$ cat config.mk
export PLATFORM = asap7
export DESIGN_NAME = ack_bus_arbiter_rr
export DESIGN_NICKNAME = d
export VERILOG_FILES = /design/src/rtl/ack_bus_arbiter_rr.sv
export SDC_FILE = /design/constraint.sdc
export NUM_CORES = 1
export LEC_CHECK = 0
export ABC_AREA = 1
export BUFFER_PORTS_ARGS = -buffer_cell BUFx2_ASAP7_75t_R
export CORE_MARGIN = 3
export CORE_UTILIZATION = 50
export CORNER = TC
export DETAILED_ROUTE_END_ITERATION = 6
export PLACE_DENSITY = 0.76
export SLEW_MARGIN = 20
export SYNTH_ARGS = -nofsm -noshare
export SYNTH_HDL_FRONTEND = slang
export SYNTH_SLANG_ARGS = --single-unit
$ cat constraint.sdc
# times in ps, capacitances in fF
create_clock -name clk -period 320 [get_ports clk]
set_clock_uncertainty 10 [all_clocks]
set_input_delay 32 -clock clk [delete_from_list [all_inputs] [get_ports clk]]
set_output_delay 32 -clock clk [all_outputs]
set_load 0.5 [all_outputs]
$ cat src/rtl/ack_bus_arbiter_rr.sv
`default_nettype none
// +--------------------------------------------------------------------------+
// | Module      : ack_bus_arbiter_rr                                         |
// | Description : Registered N-source ACK bus arbiter that holds the grant    |
// |               until the winner releases it, with round-robin or fixed    |
// |               priority. Also exports the resolved wired-AND debug bus.   |
// |               Optional macro ACK_ARB_TIMEOUT_EN adds a forced release    |
// |               after MAX_HOLD grant cycles.                                |
// | Revision    : 1.0                                                        |
// +--------------------------------------------------------------------------+
module ack_bus_arbiter_rr #(
   parameter int N_SRC    = 4,
   parameter int ID_W     = $clog2(N_SRC),
   parameter int RR_MODE  = 1,
   parameter int MAX_HOLD = 16
) (
   input  logic             clk,
   input  logic             rst,
   input  logic [N_SRC-1:0] req,
   output logic [N_SRC-1:0] ack_ready,
   output logic [ID_W-1:0]  winner_source_id,
   output logic             ack_event,
   output logic             busy,
   output logic             timeout_evt,
   output logic             ack_valid_n_bus_o,
   output logic [ID_W-1:0]  ack_id_bus_o
);

   typedef enum logic [0:0] {
      ST_IDLE  = 1'b0,
      ST_GRANT = 1'b1
   } state_t;

   localparam logic [ID_W-1:0]  c_last_id = ID_W'(N_SRC - 1);
   localparam logic [ID_W:0]    c_n_src   = (ID_W + 1)'(N_SRC);

   generate
      if (N_SRC < 2) begin : g_bad_n_src
         $error("ack_bus_arbiter_rr: N_SRC must be at least 2");
      end
      if (MAX_HOLD < 2) begin : g_bad_max_hold
         $error("ack_bus_arbiter_rr: MAX_HOLD must be at least 2");
      end
   endgenerate

   state_t           r_state;
   state_t           w_state_nxt;
   logic [N_SRC-1:0] r_ack_ready;
   logic [N_SRC-1:0] w_ready_nxt;
   logic [ID_W-1:0]  r_winner;
   logic [ID_W-1:0]  w_winner_nxt;
   logic             r_ack_event;
   logic             w_event_nxt;
   logic [ID_W-1:0]  r_rr_ptr;
   logic [ID_W-1:0]  w_rr_ptr_nxt;

   logic             w_any_req;
   logic             w_found;
   logic [ID_W:0]    w_rr_idx;
   logic [ID_W-1:0]  w_sel_id;
   logic [ID_W-1:0]  w_id_and;

`ifdef ACK_ARB_TIMEOUT_EN
   localparam int               c_cnt_w     = $clog2(MAX_HOLD) + 1;
   localparam logic [c_cnt_w-1:0] c_hold_last = c_cnt_w'(MAX_HOLD - 1);
   localparam logic [c_cnt_w-1:0] c_cnt_sat   = {c_cnt_w{1'b1}};

   logic [c_cnt_w-1:0] r_cnt;
   logic [c_cnt_w-1:0] w_cnt_nxt;
   logic               r_timeout_evt;
   logic               w_timeout_nxt;
`endif

   assign w_any_req = |req;

   // Selection: round-robin scans from rr_ptr with wrap, fixed picks lowest ID
   always_comb begin
      w_sel_id = '0;
      w_found  = 1'b0;
      w_rr_idx = '0;
      if (RR_MODE != 0) begin
         for (int i = 0; i < N_SRC; i++) begin
            w_rr_idx = {1'b0, r_rr_ptr} + (ID_W + 1)'(i);
            if (w_rr_idx >= c_n_src) begin
               w_rr_idx = w_rr_idx - c_n_src;
            end
            if (!w_found && req[w_rr_idx[ID_W-1:0]]) begin
               w_found  = 1'b1;
               w_sel_id = w_rr_idx[ID_W-1:0];
            end
         end
      end else begin
         for (int i = N_SRC - 1; i >= 0; i--) begin
            if (req[i]) begin
               w_found  = 1'b1;
               w_sel_id = ID_W'(i);
            end
         end
      end
   end

   always_comb begin
      w_state_nxt  = r_state;
      w_ready_nxt  = r_ack_ready;
      w_winner_nxt = r_winner;
      w_event_nxt  = 1'b0;
      w_rr_ptr_nxt = r_rr_ptr;
`ifdef ACK_ARB_TIMEOUT_EN
      w_cnt_nxt     = r_cnt;
      w_timeout_nxt = 1'b0;
`endif
      case (r_state)
         ST_IDLE: begin
            if (w_any_req && w_found) begin
               w_state_nxt  = ST_GRANT;
               w_ready_nxt  = N_SRC'(1) << w_sel_id;
               w_winner_nxt = w_sel_id;
               w_event_nxt  = 1'b1;
               w_rr_ptr_nxt = (w_sel_id == c_last_id) ? '0 : w_sel_id + 1'b1;
`ifdef ACK_ARB_TIMEOUT_EN
               w_cnt_nxt    = '0;
`endif
            end
         end
         ST_GRANT: begin
            // A normal release wins over a timeout landing in the same cycle
            if (!req[r_winner]) begin
               w_state_nxt = ST_IDLE;
               w_ready_nxt = '0;
            end
`ifdef ACK_ARB_TIMEOUT_EN
            else if (r_cnt == c_hold_last) begin
               w_state_nxt   = ST_IDLE;
               w_ready_nxt   = '0;
               w_timeout_nxt = 1'b1;
            end else if (r_cnt != c_cnt_sat) begin
               w_cnt_nxt = r_cnt + 1'b1;
            end
`endif
         end
         default: begin
            w_state_nxt = ST_IDLE;
            w_ready_nxt = '0;
         end
      endcase
   end

   always_ff @(posedge clk) begin
      if (rst) begin
         r_state     <= ST_IDLE;
         r_ack_ready <= '0;
         r_winner    <= '0;
         r_ack_event <= 1'b0;
         r_rr_ptr    <= '0;
      end else begin
         r_state     <= w_state_nxt;
         r_ack_ready <= w_ready_nxt;
         r_winner    <= w_winner_nxt;
         r_ack_event <= w_event_nxt;
         r_rr_ptr    <= w_rr_ptr_nxt;
      end
   end

`ifdef ACK_ARB_TIMEOUT_EN
   always_ff @(posedge clk) begin
      if (rst) begin
         r_cnt         <= '0;
         r_timeout_evt <= 1'b0;
      end else begin
         r_cnt         <= w_cnt_nxt;
         r_timeout_evt <= w_timeout_nxt;
      end
   end

   assign timeout_evt = r_timeout_evt;
`else
   assign timeout_evt = 1'b0;
`endif

   // Model of the open-drain bus: each requester pulls low the zero bits of its ID
   always_comb begin
      w_id_and = '1;
      for (int i = 0; i < N_SRC; i++) begin
         if (req[i]) begin
            w_id_and = w_id_and & ID_W'(i);
         end
      end
   end

   assign ack_ready         = r_ack_ready;
   assign winner_source_id  = r_winner;
   assign ack_event         = r_ack_event;
   assign busy              = (r_state == ST_GRANT);
   assign ack_valid_n_bus_o = ~w_any_req;
   assign ack_id_bus_o      = w_id_and;

endmodule
`default_nettype wire

==> metrics.yaml, run 1 <==
worst_hold_path:
  min_path_cells: 2
  hold-path-endpoint: "ack_ready[0]"
  hold_path.class: "in2reg"
  hold_path_startpoint: "rst"
sta:
  fin_ws_ps: 12.3
  min_period_ps: 308
  max_freq_ghz: 3.25
  slew_viol_final: 0
  finalSetupViolCount: 0
  finalHoldViolCount: 0
  worstMarginPinSlew_ps: 64.0
  hold_ws_ps: 6.69
  min_period_over_period: 0.961
  slew-limit-headroom: 0.800
global_route:
  gr-usage-all-layers: 0.0238
  grt_max_degree: 12
  grt_overflow: 0
  grt_pass1_wl_um: 375
  grt_pass1_vias: 868
yosys:
  synth.distinct_cells: 25
  synth_top_area_frac: 0.229
  yosysSeqAreaShare: 0.229
  synth_nets: 121
  synth_top_cell_by_area: "DFFHQNx1"
  syn_area_per_cell_um2: 0.111
  yosys-top-cells-area: "DFFHQNx1 23%, NAND2x1 19%, AOI21x1 9.1%"
  yosysWarnings: 1
  synth-seq-cells: 10
  synthCells: 115
  syn_area_um2: 12.8
  synth_most_common_cell: "NAND2x1"
  synthTopCellsByCount: "27 x NAND2x1, 17 x INVx1, 12 x NOR2x1"
  synthArstFlopShare: 0
  dominantRegCellSynth: "DFFHQNx1"
drt:
  dr_wl_m4_um: 27
  initialDrtViolationCount: 7
  drt_wl_total_um: 243
  ant_nets: 0
  first_pass_iters: 2
  wl_m3_um: 113
  drc: 0
  routed_via_density: 5.19
  routedWlPerCell_um: 1.43
  highest-signal-layer: "M5"
  wl_m2_um: 96
  vias: 883
cts:
  cts_tree: "done"
  cts_hold_buffers: 0
  ctsLongestPathBuffers: 2
  htreeDepth: 1
  cts_buffers: 3
  clkLatencyLatePin_ps: 40
  root_buffer: "BUFx2"
  cts.reportedPaths.clkPinSlew_ps: 21
  cts_sinks: 10
placed_design:
  gp_congestion: 0.481
  dp.cells: 164
  dp_hpwl_um: 209
  port_buffers: 16
  place_ws_ps: 4.40
critical_path:
  cp_max_fo: 6
  ff2ff_setup_slack_ps: 12
  critPathArrivalTime_ps: 324
  critPathKind: "reg2reg"
  r2r_cells: 10
  reg2reg_to: "ack_ready[2]"
  worstPathCellList: "BUFx6f, XOR2x1, OAI21x1, NAND2x2, NOR2x2, NAND2x2, INVx2, AOI21x1, NAND2x1, AOI21x1"
  critPathTopFamily: "simple AND/OR/NAND/NOR gates"
  r2r-start: "r_rr_ptr[0]"
  worstPathRequired_ps: 336
  cp-start-kind: "register"
  slowest_stage: "DFFHQNx1"
  path_buf_inv: 2
  critPathMaxStageDelay_ps: 64
  crit_path_end_kind: "register"
power:
  p_total_mw: 0.359
  ir_worst_vdd_v: 0.00749
  powerDensity_mw_per_mm2: 23400
  leakagePower_nw: 11.8
die:
  die_h_um: 11.1
  start_util: 0.553
  rows: 17
  die_w_um: 11.1
  core_um2: 23.1
  die_area_um2: 122
  io_pins: 18
run:
  cap_violations: 0
cells_and_area:
  fin_nets: 143
  n_fill_cell: 143
  finalNonFillerCells: 170
  seq_area_um2: 2.92
  multi_input_area_um2: 8.35
  syn2layout_area_growth_pct: 20.3
  num_antenna_cells: 0
  drive_gt1_frac: 0.346
  final_util: 0.666
run_status:
  status: "finished, final reports clean"
-- logic make-up (layout without fill, tap and decap cells) --
logic type                count (synthesis)  in the layout  share of synthesized area
DFF                                      10             10                      0.229
AOI/OAI and AO/OA                        25             25                      0.229
and+or+nand+nor                          51             51                      0.390
xor gates and xnor gates                  2              2                     0.0263
buffers and inverters                    26             47                      0.123
other                                     1              1                    0.00343
-- placed cells by master, fill, tap and decap left out --
cell,netlist,final
AO32x1,1,1
OAI21x1,6,6
NOR2x1,12,12
AOI21x1,10,10
NAND3x1,1,1
NAND2x2,2,4
NOR3x1,2,2
NAND2x1,27,25
BUFx6f,0,1
NOR2x2,2,2
OA21x2,4,4
BUFx3,0,3
DFFHQNx1,10,10
BUFx2,2,20
INVx3,1,2
AND2x4,1,1
INVx2,4,3
XNOR2x2,1,1
AOI211x1,2,2
AND2x2,3,3
BUFx4f,1,1
INVx1,17,17
TIELOx1,1,1
XOR2x1,1,1
AO21x1,2,1
AO21x2,0,1
OR2x2,1,1
-- state kept, by name, summed over array words and instances (netlist names) --
name / flops
ack_event: 1
ack_ready: 4
busy: 1
r_rr_ptr: 2
winner_source_id: 2
-- final cells by class --
cell class | count | area share
sequential | 10 | 0.190
clock buffer | 4 | 0.0218
tie | 1 | 0.00285
tap | 34 | 0.0646
timing repair buffer | 21 | 0.107
inverter | 22 | 0.0693
multi-input combinational | 78 | 0.544
-- what timing repair did --
action                                  4_1_cts  5_1_grt
resized for setup                             0        4
endpoints found under the setup margin        0        5
setup buffers                                 0        1
-- stage by stage --
stage	setup TNS (ps)	instance area, um^2
after global placement	0	14.7
after detailed placement	0	14.7
after CTS	0	15.0
final	0	15.4
after global routing	-0.306	15.4
after floorplan	0	12.8
-- worst max-delay path by stage --
stage           startpoint      endpoint  slack, ps  depth (start not counted)
3_5_place_dp   r_rr_ptr[0]  ack_ready[2]          4                         13
6_report       r_rr_ptr[0]  ack_ready[2]         12                         10
5_1_grt        r_rr_ptr[0]  ack_ready[2]       -0.3                         12
2_1_floorplan  r_rr_ptr[0]  ack_ready[2]         11                         10
4_1_cts        r_rr_ptr[0]  ack_ready[2]          6                         13
3_3_place_gp   r_rr_ptr[0]  ack_ready[2]          9                         13
-- power by group --
| group | switching (mW) | leakage [nW] | internal (mW) |
|---|---|---|---|
| sequential | 0.00986 | 2.26 | 0.0654 |
| clock | 0.0132 | 0.341 | 0.0153 |
| combinational | 0.155 | 9.24 | 0.100 |
-- per-layer routing --
metal,global-route usage,vias up
M1,-,389
M2,0.0484,452
M3,0.0452,31
M4,0.0185,11
M5,0.00393,0
M6,0,0
M7,0,-
(Power assumes the default switching activity.)
==> run 2: changes to the inputs <==
CTS_BUF_LIST = BUFx16f_ASAP7_75t_R   (was unset)
==> metrics.yaml, run 2 (synthesis gave the netlist of run 1 again) <==
cts:
  clkLatencyLatePin_ps: 35  # -6 ps
  cts_sinks: 10  # unchanged
  ctsLongestPathBuffers: 2  # unchanged
  htreeDepth: 1  # unchanged
  cts-resized-gates: 0  # unchanged
  root_buffer: "BUFx16f"
  cts_hold_buffers: 0  # unchanged
  cts_setup_buffers: 0  # unchanged
  cts_tree: "done"
  cts.reportedPaths.clkPinSlew_ps: 8  # -13 ps
  cts_buffers: 3  # unchanged
sta:
  rsz0062_at_grt: "true"
  slew-limit-headroom: 0.799  # -0.00138
  min_period_ps: 309  # +1.02 ps
  fin_ws_ps: 11.3  # -1.02 ps
  worstMarginPinSlew_ps: 64.4  # +0.440 ps
  max_freq_ghz: 3.24  # -0.33%
  slew_viol_final: 0  # unchanged
  min_period_over_period: 0.965  # +0.00317
  finalHoldViolCount: 0  # unchanged
  finalSetupViolCount: 0  # unchanged
cells_and_area:
  drive_gt1_frac: 0.333  # -0.0123
  final_common_cell: "NAND2x1"
  largest_reg_flops: 4  # unchanged
  fin_nets: 142  # -0.70%
  syn2layout_area_growth_pct: 24.5
  num_antenna_cells: 0  # unchanged
  mostFrequentLayoutCells: "26 x NAND2x1, 17 x INVx1, 17 x BUFx2"
critical_path:
  r2r_cells: 9  # -1
  critPathTopFamily: "simple AND/OR/NAND/NOR gates"
  crit_path_end_kind: "register"
  cp-start-kind: "register"
  critPathLaunch: "r_rr_ptr[0]"
  critPathKind: "reg2reg"
  r2r-start: "r_rr_ptr[0]"
  reg2reg_to: "r_rr_ptr[1]"
  cp_num_cells: 9  # -1
  cp-endpoint: "r_rr_ptr[1]"
  critPathMaxStageDelay_ps: 60  # -4 ps
  ff2ff_setup_slack_ps: 11  # about the same
  cp_max_fo: 6  # unchanged
  path_buf_inv: 1  # -1
  critPathArrivalTime_ps: 327  # +3 ps
  worstPathCellList: "BUFx6f, XOR2x1, OAI21x1, NAND3x1, NOR2x1, NAND2x1, AOI21x1, NAND2x1, AOI21x1"
  slowest_stage: "DFFHQNx1"
  worstPathRequired_ps: 338  # +2 ps
global_route:
  grt_pass1_vias: 885  # +2.0%
  grt_max_degree: 12  # unchanged
  grt_overflow: 0  # unchanged
  gr-usage-all-layers: 0.0249  # +0.00106
  grt_pass1_wl_um: 388  # +3.5%
worst_hold_path:
  hold_path_startpoint: "rst"
  hold_path.class: "in2reg"
drt:
  first_pass_iters: 2  # unchanged
  routed_via_density: 5.24  # +0.82%
  routedWlPerCell_um: 1.49  # +3.9%
  ant_nets: 0  # unchanged
  initialDrtViolationCount: 23  # +16
  drc: 0  # unchanged
  drt_wl_total_um: 251  # +3.3%
  vias: 885  # +0.23%
power:
  p_total_mw: 0.415  # +15%
  ir_worst_vdd_v: 0.00843  # +13%
  leakagePower_nw: 12.8  # +8.1%
  powerDensity_mw_per_mm2: 26100  # +12%
die:
  rows: 17  # unchanged
  io_pins: 18  # unchanged
  die_w_um: 11.1  # unchanged
  die_h_um: 11.1  # unchanged
  die_area_um2: 122  # unchanged
  core_um2: 23.1  # unchanged
  start_util: 0.553  # unchanged
placed_design:
  gp_congestion: 0.481  # unchanged
  port_buffers: 16  # unchanged
  place_ws_ps: 4.40  # unchanged
  dp_hpwl_um: 209  # unchanged
run_status:
  status: "finished, final reports clean"
run:
  cap_violations: 0  # unchanged
run 2: power breakdown:
group / internal (mW) / switching (mW) / total [mW]
clock network: 0.0654 / 0.0187 / 0.0841
registers: 0.0663 / 0.00996 / 0.0763
logic: 0.0987 / 0.156 / 0.254
total: 0.230 / 0.184 / 0.415
run 2: final cells by class:
type	count	area, um^2
Tie cell	1	0.0437
Inverter	22	1.05
Sequential cell	10	2.92
Timing Repair Buffer	20	1.56
Clock buffer	3	0.962
Fill cell	133	7.17
Tap cell	34	0.991
Clock inverter	1	0.0583
Multi-Input combinational cell	78	8.30
run 2: metal layers:
metal,up-vias,wire length (um),part of all wire,global-route usage
M1,386,-,-,-
M7,-,0,0,0
M4,10,29,0.12,0.0185
M3,39,121,0.48,0.0481
M5,0,5,0.020,0.00491
M6,0,0,0,0
M2,450,95,0.38,0.0496
run 2: worst min path at each step:
stage,cells past startpoint,slack [ps],to
after floorplan,2,49,r_rr_ptr[1]
after global routing,2,16,r_rr_ptr[1]
after CTS,2,16,r_rr_ptr[1]
after detailed placement,2,52,ack_ready[0]
final,2,16,ack_ready[2]
after global placement,2,53,ack_ready[0]
run 2: per-stage QoR:
stage,hold slack [ps],cell area [um^2],utilization,TNS [ps],instances
6_report,15.6,15.9,0.689,0,169
5_1_grt,16.5,15.9,0.689,-1.77,169
4_1_cts,15.6,15.7,0.682,0,168
3_5_place_dp,52.2,14.7,0.638,0,164
3_3_place_gp,52.8,14.7,0.638,0,164
2_1_floorplan,48.8,12.8,-,0,115
==> run 3: changes to the inputs <==
CORE_UTILIZATION = 52   (was 50)
CTS_BUF_LIST = BUFx2_ASAP7_75t_R BUFx4_ASAP7_75t_R BUFx8_ASAP7_75t_R   (was BUFx16f_ASAP7_75t_R)
PLACE_DENSITY = 0.78   (was 0.76)
==> metrics.yaml, run 3 (synthesis gave the netlist of run 1 again) <==
placed_design:
  dp.cells: 165  # +0.61%
  port_buffers: 16  # unchanged
  gp_congestion: 0.489  # +1.6%
  dp_hpwl_um: 221  # +5.3%
global_route:
  grt_overflow: 0  # unchanged
  gr-usage-all-layers: 0.0260  # +0.00119
  grt_max_degree: 10  # -2
  grt_pass1_vias: 860  # -2.8%
  grt_pass1_wl_um: 401  # +3.4%
run_status:
  status: "finished, final reports clean"
cts:
  cts_hold_buffers: 0  # unchanged
  cts_tree: "done"
  cts.reportedPaths.clkPinSlew_ps: 21  # +13 ps
  ctsLongestPathBuffers: 2  # unchanged
  cts_sinks: 10  # unchanged
  htreeDepth: 1  # unchanged
  root_buffer: "BUFx2"
  clkLatencyLatePin_ps: 41  # +6 ps
  cts_buffers: 3  # unchanged
sta:
  finalSetupViolCount: 0  # unchanged
  max_freq_ghz: 3.22  # -0.67%
  finalHoldViolCount: 0  # unchanged
  min_period_over_period: 0.971  # +0.00651
  min_period_ps: 311  # +2.08 ps
  slew-limit-headroom: 0.792  # -0.00626
  worstMarginPinSlew_ps: 66.4  # +2.00 ps
  slew_viol_final: 0  # unchanged
power:
  p_total_mw: 0.374  # -9.7%
  powerDensity_mw_per_mm2: 24200  # -7.5%
  leakagePower_nw: 12.0  # -5.9%
  ir_worst_vdd_v: 0.00799  # -5.2%
cells_and_area:
  drive_gt1_frac: 0.343  # +0.00973
  n_fill_cell: 132  # -0.75%
  final_common_cell: "NAND2x1"
  seq_area_um2: 2.92  # unchanged
  syn2layout_area_growth_pct: 21.5
  largest_reg_flops: 4  # unchanged
  fin_nets: 144  # +1.4%
  finalNonFillerCells: 171  # +1.2%
  multi_input_area_um2: 8.30  # unchanged
  num_antenna_cells: 0  # unchanged
  mostFrequentLayoutCells: "26 x NAND2x1, 19 x BUFx2, 17 x INVx1"
drt:
  routedWlPerCell_um: 1.46  # -1.6%
  dr_wl_m4_um: 22  # -24%
  drc: 0  # unchanged
  wl_m3_um: 115  # -5.0%
  wl_m2_um: 108  # +14%
  initialDrtViolationCount: 4  # -83%
  vias: 909  # +2.7%
  first_pass_iters: 2  # unchanged
  drt_wl_total_um: 250  # -0.40%
  highest-signal-layer: "M5"
  ant_nets: 0  # unchanged
  routed_via_density: 5.32  # +1.5%
die:
  rows: 17  # unchanged
  start_util: 0.566  # +0.0122
  core_um2: 22.6  # -2.2%
  die_area_um2: 120  # -1.8%
  io_pins: 18  # unchanged
  die_w_um: 11.0  # -0.89%
  die_h_um: 11.0  # -0.89%
critical_path:
  critPathArrivalTime_ps: 331  # +4 ps
  cp-start-kind: "register"
  critPathKind: "reg2reg"
  cp_max_fo: 8  # +2
  crit_path_end_kind: "register"
  worstPathRequired_ps: 340  # +2 ps
run:
  cap_violations: 0  # unchanged
worst_hold_path:
  hold_path.class: "in2reg"
-- run 3: cell count changes in the layout (fill, tap and decap cells not counted), sizes merged --
cell / delta
BUF: +3
INV: -1
-- run 3: path summary, 6_finish.rpt --
path,from,endpoint,slack [ps],cells past startpoint
setup / recovery,r_rr_ptr[0],ack_ready[1],9,10
hold / removal,rst,r_rr_ptr[1],6,2
setup reg to reg,r_rr_ptr[0],ack_ready[1],9,10
hold reg to reg,winner_source_id[0],winner_source_id[0],55,1
-- run 3: layout make-up --
cell class,count,area share
multi-input cells,78,0.535
flip-flops and latches,10,0.188
repair buffers,22,0.117
inverters,22,0.0677
well taps,34,0.0640
clock buffers,4,0.0254
tie cells,1,0.00282
-- run 3: critical path: stages, from the launching register on --
cell and delay (ps):
DFFHQNx1 60, BUFx6f 26, BUFx6f 23, XNOR2x2 40
OAI21x1 16, NAND3x1 25, NAND2x1 21, OAI21x1 19
NOR2x1 28, NAND2x1 16, AOI21x1 14
-- run 3: timing repair --
item / CTS / global route
setup buffers: 0 / 2
endpoints found under the setup margin: 0 / 6
endpoints found under the hold margin: 0 / 0
gates resized for setup: 0 / 2
-- run 3: power breakdown --
group	leakage, nW	switching, mW	total [mW]	internal, mW
clock	0.443	0.0131	0.0330	0.0200
sequential	2.26	0.00975	0.0752	0.0654
combinational	9.34	0.158	0.266	0.109
-- run 3: routing by layer --
metal	track usage	vias up
M2	0.0561	478
M3	0.0486	31
M6	0	0
M4	0.0168	10
M5	0.00497	0
M7	0	-
M1	-	390
-- run 3: per-stage QoR --
step | hold slack, ps | setup slack (ps) | util | cell area (um^2) | TNS (ps)
CTS | 5.01 | 6.88 | 0.676 | 15.3 | 0
finish | 6.48 | 9.25 | 0.687 | 15.5 | 0
global placement | 52.3 | 7.80 | 0.659 | 14.9 | 0
floorplan | 48.8 | 11.0 | - | 12.8 | 0
global route | 5.14 | -0.542 | 0.687 | 15.5 | -1.04
detailed placement | 52.9 | 5.01 | 0.659 | 14.9 | 0
